File: src/rtl/register_file.sv
// Eight-entry register file for the tiny16 CPU: r0 is the PC, r1 the link register, r7 the ALU temp.
// Reads are combinational from the flops; writes and the PC increment land on the rising edge.
module register_file #(
    parameter int unsigned      WIDTH    = 16,
    parameter logic [WIDTH-1:0] PC_RESET = '0
) (
    input  logic             clk,
    input  logic             rst,
    input  logic [2:0]       reg_src_sel,
    input  logic [2:0]       reg_dst_sel,
    input  logic             reg_in_en,
    input  logic             reg_out_en,
    input  logic             reg_pc_inc,
    input  logic [WIDTH-1:0] bus_in,
    output logic [WIDTH-1:0] bus_out,
    output logic             bus_out_en,
    output logic [WIDTH-1:0] pc,
    input  logic [2:0]       dbg_sel,
    output logic [WIDTH-1:0] dbg_data
);

    localparam int unsigned NUM_REGS = 8;
    localparam int unsigned SEL_W    = 3;

    logic [WIDTH-1:0] regs [NUM_REGS];

    // The write is assigned last so a same-edge write to r0 overrides the increment.
    always_ff @(posedge clk or posedge rst) begin
        if (rst) begin
            regs[0] <= PC_RESET;
            for (int unsigned i = 1; i < NUM_REGS; i++) begin
                regs[SEL_W'(i)] <= '0;
            end
        end else begin
            if (reg_pc_inc) begin
                regs[0] <= regs[0] + WIDTH'(1);
            end
            if (reg_in_en) begin
                regs[reg_dst_sel] <= bus_in;
            end
        end
    end

    // Read ports see the pre-edge contents; no write-through bypass.
    always_comb begin
        bus_out    = reg_out_en ? regs[reg_src_sel] : '0;
        bus_out_en = reg_out_en;
        pc         = regs[0];
        dbg_data   = regs[dbg_sel];
    end

endmodule

File: config.mk
export PLATFORM = ihp-sg13g2
export DESIGN_NAME = register_file
export DESIGN_NICKNAME = d
export VERILOG_FILES = /design/src/rtl/register_file.sv
export SDC_FILE = /design/constraint.sdc
export NUM_CORES = 1
export LEC_CHECK = 0
export BUFFER_PORTS_ARGS = -buffer_cell sg13g2_buf_2
export CORE_ASPECT_RATIO = 0.8
export CORE_MARGIN = 20
export CORE_UTILIZATION = 50
export DETAILED_ROUTE_END_ITERATION = 12
export PLACE_DENSITY_LB_ADDON = 0.1
export SLEW_MARGIN = 20
export SYNTH_ARGS = -nofsm -noshare
export SYNTH_HDL_FRONTEND = slang
export SYNTH_SLANG_ARGS = --single-unit
File: constraint.sdc
create_clock -name clk -period 2.6 [get_ports clk]
set_clock_uncertainty 0.2 [all_clocks]
set_input_delay 0 -clock clk [delete_from_list [all_inputs] [get_ports clk]]
set_output_delay 0 -clock clk [all_outputs]
set_load 0.01 [all_outputs]
Word-level counts from Yosys, hierarchy flattened. Index checks and enable logic that the tools add are counted.

Bitwise gates (word level): 3. Muxes and demuxes: 12. Add/subtract/negate cells: 1. Order comparisons: 4. Reduce and logical (&&, ||, !) cells: 1.

Operators with widths (number): $bwmux 128 (1); $mux 128 (1); $mux 16 (7); $bmux 16 s3 (2); $demux 16 s3 (1); $add 16x1->16 const B (1); $ge 4x4->1 const B (3); $not 3->4 (3); $lt 4x1->1 const B (1); $logic_and 1x1->1 (1).

Output and inout port bits: 49. Register bits after elaboration: 128. Word-level logic and storage cells: 29. Input bits: 30.

Depth between registers and ports, before layout. Gate-level depths: netlist (run 1).

Depth in word-level cells: 7. Depth in mapped cells: 6. Gate-level depth less buffers: 4.

Worst setup path after synthesis (run 1). No wires, ideal clock.

Path type: register -> register. Start point: reg regs (netlist bit pc[3]). End point: reg regs (netlist bit pc[15]). Required time: 2281 ps. Slack: 1451 ps. Cell stages (with the launch flop): 7. Data arrival time: 830 ps. Period minus slack after synthesis: 1149 ps. Buffers on the path: 2. Setup time: 119 ps. Path through: dfrbpq_1 -> buf_8 -> nand4_1 -> buf_4 -> or2_1 -> or4_1 -> nand3_1.

Cells in the longest elaborated chain, start to end: 4.

RTL lines: start: declaration (line 25) `logic [WIDTH-1:0] regs [NUM_REGS];`; start signal: indexed assignment (line 39) `regs[reg_dst_sel] <= bus_in;`; $add 16x1->16 (*) (line 36) `regs[0] <= regs[0] + WIDTH'(1);`; $mux 16 (*) (line 35) `if (reg_pc_inc) begin`; $bwmux 128 (line 39); $mux 128 (*) (line 38) `if (reg_in_en) begin`.

Every way passes the cells marked *; elsewhere a longest branch is shown, timed or not. A chain may end at the register's enable or synchronous reset.

Worst setup path after layout (run 1).
Start point: reg regs (netlist bit pc[3]). End point: reg regs (netlist bit pc[13]).

The elaborated chain is that of the path after synthesis.

==> results of run 1 <==
## cell type report
type,instances,share of cell area
Clock buffer,49,0.0951
Inverter,6,0.00207
Multi-Input combinational cell,309,0.385
Sequential cell,128,0.397
Timing Repair Buffer,188,0.121
## report_power, final
group	internal, uW	switching, uW
combinational	766	401
sequential	3240	277
clock	1820	732
total	5820	1410
## worst max-delay path, stage by stage (launching register included)
cell           delay, ps
dfrbpq_1             270
nand4_1              540
nor4_2               230
xnor2_1              130
a21oi_1               90
dlygate4sd3_1        380
## flip-flops by register name, indices dropped and copies added (netlist names)
name / count
pc: 16
regs: 112
## synth_stat cells
cell and number:
buf_4 13, buf_2 16, a21oi_1 2, buf_1 38, and4_1 1, nor2_1 3
or4_1 1, and2_1 17, xor2_1 5, inv_1 6, o21ai_1 15, and3_1 1
nand2_1 22, nor2b_1 1, nand3_1 5, or2_1 1, or3_1 1, nand2b_1 1
nor4_2 4, nand4_1 5, nor3_1 4, dfrbpq_1 128, buf_8 16, nor2b_2 1
nand3b_1 1, mux4_1 64, xnor2_1 10, mux2_1 144
## per-stage QoR
stage          utilization  cells
6_report             0.620    680
5_1_grt              0.620    680
4_1_cts              0.620    680
3_5_place_dp         0.533    587
3_3_place_gp         0.533    587
2_1_floorplan            -    526
## cell families (layout without fill, tap and decap cells)
| group | count (synthesis) | in the layout | share of synthesized area |
|---|---|---|---|
| mux | 208 | 208 | 0.378 |
| xor+xnor | 15 | 15 | 0.0163 |
| buf+inv | 89 | 243 | 0.0762 |
| compound gates | 17 | 17 | 0.0115 |
| simple gates | 69 | 69 | 0.0498 |
| flops | 128 | 128 | 0.469 |
## routing by layer
layer   track usage  up-vias  part of all wire
Metal1            -     2401                 -
Metal2        0.196     2239              0.50
Metal3        0.154       39              0.48
Metal4     0.000858        0             0.012
Metal5            0        -                 0
## worst paths after layout
check,start,endpoint,slack [ps],depth (start not counted)
worst min register to register,regs[77]$_DFFE_PP0P_,regs[77]$_DFFE_PP0P_,130,1
min in group asynchronous,rst,regs[93]$_DFFE_PP0P_,160,3
worst max register to register,pc[3]$_DFF_PP0_,pc[13]$_DFF_PP0_,630,5
worst max-delay path,pc[3]$_DFF_PP0_,pc[13]$_DFF_PP0_,630,5
max in group asynchronous,rst,regs[14]$_DFFE_PP0P_,1250,6
worst min-delay path,reg_out_en,bus_out[1],70,3
==> metrics.cfg, run 1 <==
[run_status]
status=finished, violations left
violations=max-fanout violations

[clock_network]
cts_buffer_depth=3
cts_sinks=128
cts_resized=0
holdBufCountCts=44
htreeDepth=5
clkTransAtPathRegs_ps=20
insertion_delay_ps=360
cts_setup_buffers=0
cts_tree=done
root_buffer=buf_8
cts_made_buffers=49

[floorplanning]
tap_cells=0
num_io_pins=79
core_mm2=0.0255
initial_core_util=0.524
die_h_um=186
die_area_mm2=0.0415
die_w_um=223
row_count=37

[power_and_ir_drop]
power_density_mw_per_mm2=458
power_uw=7230
p_leak_uw=0.750
ir_drop_uv=4220

[timing]
rsz0062_at_grt=false
max_freq_mhz=508
worstMarginPinSlew_ps=590
period_minus_slack_ps=1970
fin_ws_ps=633
totalNegativeSetupSlack_ps=0
final-setup-viol-count=0
whs_ps=67.4
timing.final.max_slew_violations=0
drv_fanout=1
final-hold-violation-count=0
slew_headroom=0.765
finalCritPeriodShare=0.757

[placed_design]
dp_hpwl_mm=18.9
place_congestion=0.505
place_area_mm2=0.0136
port-buffer-count=78
place_ws_ps=1010

[drt]
wl_metal4_um=317
routed_via_density=6.88
drc=0
drt-metal2-wl_mm=13.2
wirelength_mm=26.3
dr_wl_metal3_mm=12.7
drt_iter0_markers=183
ant_nets=0
first_pass_iters=5
avgRoutedWirePerCell_um=38.6
vias=4679

[finish]
most-common-layout-cells=144 x mux2_1, 128 x dfrbpq_1, 82 x buf_2
antenna_cells=0
multiInputGateArea_mm2=0.00609
register_area_mm2=0.00627
final_nets=712
fillers=1165
drive_gt1_frac=0.200
fin_area_mm2=0.0158
mostFrequentLayoutCell=mux2_1
synthToLayoutAreaGrowth_pct=18.2

[synth]
syn-cell-area_mm2=0.0134
synth_nets=556
syn_avg_cell_area_um2=25.4
synth_top_area_cell=dfrbpq_1
ys_seq_area_frac=0.469
synth-warning-count=1
synthTopCellsByArea=dfrbpq_1 47%, mux2_1 20%, mux4_1 18%
syn-instance-count=526
yosys.area.top_type_share=0.469
ys_ff_latch=128
yosysUniqueCellTypes=28

[flow_run]
maxCapViolations=0

[critical_path]
cp-end-kind=flip-flop
cp.arrival_ps=2010
crit_required_ps=2640
criticalPathCategory=flip-flop to flip-flop
start_kind=flip-flop
cp_max_fo=8

[global_route]
grt_pass1_wl_mm=40.2
antenna_found_initial=0
grt_pass1_vias=5288
grt_max_degree=17
grtUsageTotal=0.0867
grt_overflow_total=0

[hold_path]
min_path_type=primary input to output port

Note: power is estimated with default switching activity, not from simulation.
==> inputs of run 2 (changes only) <==
Clock period 2.6 ns to 1.6 ns, I/O delays scaled along.
==> run 2 against run 1 <==
Net effect:
- clock power rose by 63%
- final area rose by 0.25%
- the run still ends with max-fanout violations unresolved
- global-route usage rose by 0.25 points
- non-clock buffer count rose by 8
- via count rose by 2.2%
- register-to-register slack got worse by 540 ps
- final cell count rose by 1.2%
- sequential share of layout area fell by 0.066 points
- hold slack got worse by 45 ps
- die area did not move
- total power rose by 63%
==> metrics.cfg, run 2 (synthesized netlist as in run 1, its figures left out) <==
[power_and_ir_drop]
ir_drop_uv=9900
p_leak_uw=0.747
netSwitchingFraction=0.197
p_sw_uw=2310
p_int_uw=9450
comb_power_share=0.162
clkPwrFrac=0.354
power_density_mw_per_mm2=742
seqPwrFrac=0.484

[run_status]
violations=max-fanout violations
status=finished, violations left

[global_route]
antenna_found_initial=0
grt_overflow_total=0
grt_pass1_vias=5260
grt_max_degree=17
grtUsageTotal=0.0891
grt_pass1_wl_mm=40.8

[hold_path]
min_path_type=primary input to flip-flop

[finish]
antenna_cells=0
mostFrequentLayoutCell=mux2_1
drive_gt1_frac=0.219
largest_register=regs
most-common-layout-cells=144 x mux2_1, 125 x dfrbpq_1, 87 x buf_2
register_area_mm2=0.00628
synthToLayoutAreaGrowth_pct=18.5
largest_reg_flops=112
fillers=1177
fin_area_mm2=0.0158
final_nets=720
multiInputGateArea_mm2=0.00609

[clock_network]
cts_tree=done
htreeDepth=5
insertion_delay_ps=370
root_buffer=buf_8
cts_sinks=128
cts_made_buffers=49
clkTransAtPathRegs_ps=20
cts_buffer_depth=3

[floorplanning]
initial_core_util=0.524
row_count=37
tap_cells=0
die_area_mm2=0.0415
die_h_um=186
core_mm2=0.0255
num_io_pins=79
die_w_um=223

[timing]
max_freq_mhz=649
drv_fanout=1
final-setup-viol-count=0
whs_ps=22.2
final-hold-violation-count=0
worstMarginPinSlew_ps=377
fin_ws_ps=58.5
period_minus_slack_ps=1540
slew_headroom=0.850
finalCritPeriodShare=0.963
totalNegativeSetupSlack_ps=0
rsz0062_at_grt=true
timing.final.max_slew_violations=0

[critical_path]
cp.arrival_ps=1590
crit_end=regs[53]$_DFFE_PP0P_
rrSetupSlack_ps=90
r2r_end=pc[5]$_DFF_PP0_
criticalPathCategory=primary input to flip-flop
cp-end-kind=flip-flop
cp_max_fo=7
critPathLaunch=reg_dst_sel[1]
crit_required_ps=1650
start_kind=primary input
r2r_start=pc[1]$_DFF_PP0_
reg2reg_depth=5

[placed_design]
place_area_mm2=0.0138
place_congestion=0.500
place_ws_ps=203
dp_hpwl_mm=19.8
port-buffer-count=78

[drt]
ant_nets=0
avgRoutedWirePerCell_um=39.9
routed_via_density=6.95
dr_wl_metal3_mm=13.3
vias=4781
wl_metal4_um=335
drc=0
wirelength_mm=27.4
first_pass_iters=4
drt-metal2-wl_mm=13.8
drt_iter0_markers=199

[flow_run]
maxCapViolations=0

## run 2: cell types whose count changed in the layout (fill, tap and decap cells not counted)
cell | previous run | this run
dfrbpq_2 | 0 | 3
inv_2 | 0 | 1
buf_2 | 82 | 87
dlygate4sd3_1 | 44 | 32
inv_1 | 6 | 5
and4_2 | 0 | 1
dfrbpq_1 | 128 | 125
and4_1 | 1 | 0
buf_8 | 33 | 37
buf_4 | 0 | 1
buf_1 | 62 | 72
## run 2: metal layers
metal   share of wire  vias up  track usage
Metal5              0        -            0
Metal4          0.012        0            0
Metal3           0.48       75        0.159
Metal1              -     2421            -
Metal2           0.50     2285        0.202
## run 2: final cells by class
cell class,instances,share of cell area
inverters,6,0.00218
flip-flops and latches,128,0.396
repair buffers,196,0.123
multi-input cells,309,0.384
clock buffers,49,0.0949
## run 2: worst min-delay path by stage
stage                     cells past startpoint        from  slack, ps                to
after floorplan                               1  reg_out_en       -130        bus_out_en
after global placement                        2  reg_out_en        -50        bus_out_en
after detailed placement                      2  reg_out_en        -50        bus_out_en
after CTS                                     4  reg_pc_inc         20   pc[0]$_DFF_PP0_
after global routing                          4  bus_in[10]         30  pc[10]$_DFF_PP0_
final                                         6  reg_pc_inc         20  pc[11]$_DFF_PP0_
## run 2: stage by stage
stage / total power (uW) / cells / util
2_1_floorplan: 7020 / 526 / -
3_3_place_gp: 7440 / 606 / 0.541
3_5_place_dp: 7470 / 606 / 0.541
4_1_cts: 11800 / 687 / 0.621
5_1_grt: 12200 / 688 / 0.621
6_report: 11800 / 688 / 0.621
## run 2: worst max-delay path, cell delays in order
cell and delay, ps:
dlygate4sd3_1 360, buf_2 100, inv_1 50, nand2_1 60, dlygate4sd3_1 400, nor2b_1 130
buf_1 280, mux2_1 220
## run 2: timing repair
action,4_1_cts,5_1_grt
setup endpoints to repair,0,3
resized for setup,0,4
setup buffers,0,1
hold endpoints to repair,154,0
hold buffers,32,0
## run 2: power by group through the flow
stage | Combinational (uW) | Sequential, uW | Clock [uW]
after floorplan | 1480 | 5550 | 0
after global placement | 1750 | 5680 | 0
after detailed placement | 1770 | 5710 | 0
after CTS | 1920 | 5690 | 4180
after global routing | 2060 | 5770 | 4340
final | 1910 | 5700 | 4160
==> inputs of run 3 (changes only) <==
Settings changed: ABC_AREA set to 1, SETUP_SLACK_MARGIN set to 0.3.
==> run 3 against run 2 <==
Net effect:
- the flow finishes with violations (negative hold slack, max-fanout violations, negative setup slack)
- largest power group unchanged
- total power down 1.3%
- sequential share of layout area shrank 3.1 points
- flip-flop and latch count is the same
- synthesized area is 0.20% lower
- final area increased by 9.2%
- critical path depth is 2 higher
- count of clock-buffer cells in the layout increased by 1
- core utilization is 5.7 points higher
- register-to-register slack worse by 98 ps
==> metrics.cfg, run 3 <==
[power_and_ir_drop]
netSwitchingFraction=0.229
p_int_uw=8960
power_density_mw_per_mm2=671
ir_drop_uv=10100
seqPwrFrac=0.474
comb_power_share=0.164
clkPwrFrac=0.362
p_leak_uw=0.635
p_sw_uw=2660

[timing]
period_minus_slack_ps=1610
totalNegativeSetupSlack_ps=-8.37
whs_ps=-72.5
final-hold-violation-count=10
rsz0062_at_grt=true
finalCritPeriodShare=1.01
final-setup-viol-count=1
drv_fanout=1
worstMarginPinSlew_ps=390
timing.final.max_slew_violations=0
max_freq_mhz=622
fin_ws_ps=-8.37
slew_headroom=0.845

[floorplanning]
tap_cells=0
core_mm2=0.0255
row_count=37
initial_core_util=0.523
die_w_um=223
die_area_mm2=0.0415
die_h_um=186
num_io_pins=79

[placed_design]
place_ws_ps=-6.35
place_area_mm2=0.0146
place_congestion=0.563
dp_hpwl_mm=25.0
port-buffer-count=78

[clock_network]
clkTransAtPathRegs_ps=20
insertion_delay_ps=370
cts_made_buffers=49
cts_sinks=128
htreeDepth=5
root_buffer=buf_8
cts_buffer_depth=3
cts_tree=done

[finish]
fin_area_mm2=0.0173
drive_gt1_frac=0.239
antenna_cells=0
largest_register=regs
final_nets=1280
largest_reg_flops=112
most-common-layout-cells=206 x o21ai_1, 185 x nand2_1, 148 x buf_1
mostFrequentLayoutCell=o21ai_1
synthToLayoutAreaGrowth_pct=29.7

[flow_run]
maxCapViolations=0

[global_route]
grtUsageTotal=0.109
grt_pass1_vias=7575
grt_pass1_wl_mm=51.5
grt_max_degree=17
grtUsagemetal2=0.257
grt_overflow_total=0
antenna_found_initial=0
grt.busiest_layer=Metal2
grt.metal3_usage=0.186
grt_use_metal4=0.000752

[drt]
vias=7833
ant_nets=0
first_pass_iters=4
wirelength_mm=34.8
drt_iter0_markers=572
routed_via_density=6.27
avgRoutedWirePerCell_um=27.9
drc=0

[synth]
yosys_most_used_dff=dfrbpq_1
synth_common_cells=206 x o21ai_1, 200 x nand2_1, 129 x a21oi_1
syn-instance-count=1000
syn_avg_cell_area_um2=13.4
yosys.area.top_type_share=0.470
synthTopCellsByArea=dfrbpq_1 47%, o21ai_1 14%, nand2_1 11%
ys_ff_latch=128
synth-warning-count=1
syn-cell-area_mm2=0.0134
synth_xor_xnor_area_share=0.00109
synth-simple-area-share=0.167
yosysUniqueCellTypes=18
ys_seq_area_frac=0.470
synth_comb_area_leader=compound AO/OA/AOI/OAI gates
synth_top_area_cell=dfrbpq_1
muxShareOfSynthArea=0
post-synth-top-count-cell=o21ai_1
synth_nets=1030
synth_compound_area_frac=0.267

[critical_path]
start_kind=flip-flop
cp_max_fo=4
cp-end-kind=flip-flop
criticalPathCategory=flip-flop to flip-flop
reg2reg_depth=10
crit_required_ps=1640
cp.arrival_ps=1650

[run_status]
status=finished, violations left
violations=negative hold slack, max-fanout violations, negative setup slack

[hold_path]
min_path_type=primary input to flip-flop
holdPathStages=6

[run 3: metal layers]
layer,share of wire,wire (um)
Metal2,0.49,17100
Metal3,0.46,16200
Metal4,0.044,1520
Metal5,0.00072,25
[run 3: cells by family after synthesis]
group                     Yosys count
buffers and inverters             201
and+or+nand+nor                   287
xor gates and xnor gates            1
AOI/OAI and AO/OA                 383
DFF                               128
[run 3: path summary, 6_finish.rpt]
| path | startpoint | to | slack (ps) |
|---|---|---|---|
| max reg2reg | pc[1]$_DFF_PP0_ | pc[15]$_DFF_PP0_ | -8 |
| max | pc[1]$_DFF_PP0_ | pc[15]$_DFF_PP0_ | -8 |
| max in group asynchronous | rst | regs[57]$_DFFE_PP0P_ | 660 |
| min reg2reg | regs[106]$_DFFE_PP0P_ | regs[106]$_DFFE_PP0P_ | 80 |
| min in group asynchronous | rst | regs[92]$_DFFE_PP0P_ | 50 |
| min | reg_in_en | regs[35]$_DFFE_PP0P_ | -70 |
[run 3: power by group through the flow]
stage | clock (uW) | combinational [uW] | sequential [uW]
floorplan | 0 | 1070 | 5380
global placement | 0 | 1580 | 5450
detailed placement | 0 | 1600 | 5470
CTS | 4200 | 1720 | 5440
global route | 4370 | 2100 | 5560
finish | 4210 | 1900 | 5510
[run 3: critical path: stages (launching register included)]
cell      delay, ps
dfrbpq_1        190
inv_2            40
nor3_2          130
nand4_1         170
nor3_2          110
nand4_1         170
nor3_2          180
nand3_1         130
nand2_1          50
nand3_1          80
nand2_1          40
[run 3: timing repair]
action | in CTS | in global routing
hold buffers | 27 | 3
endpoints found under the setup margin | 16 | 89
gates resized for setup | 30 | 128
pin swaps | 10 | 31
endpoints found under the hold margin | 162 | 24
setup buffers | 15 | 19
[run 3: final cells by class]
class / count / area [um^2]
Inverter: 107 / 680
Multi-Input combinational cell: 671 / 6080
Sequential cell: 128 / 6320
Fill cell: 1313 / 8200
Timing Repair Buffer: 293 / 2720
Clock buffer: 50 / 1510
[run 3: stage by stage]
stage                      util  hold WS (ps)  std cells  power (uW)
after CTS                 0.656          -169       1228       11400
after global routing      0.679         -57.4       1249       12000
after floorplan               -          -133       1000        6440
after detailed placement  0.571          7.08       1136        7060
final                     0.679         -72.5       1249       11600
after global placement    0.571         -2.07       1136        7030
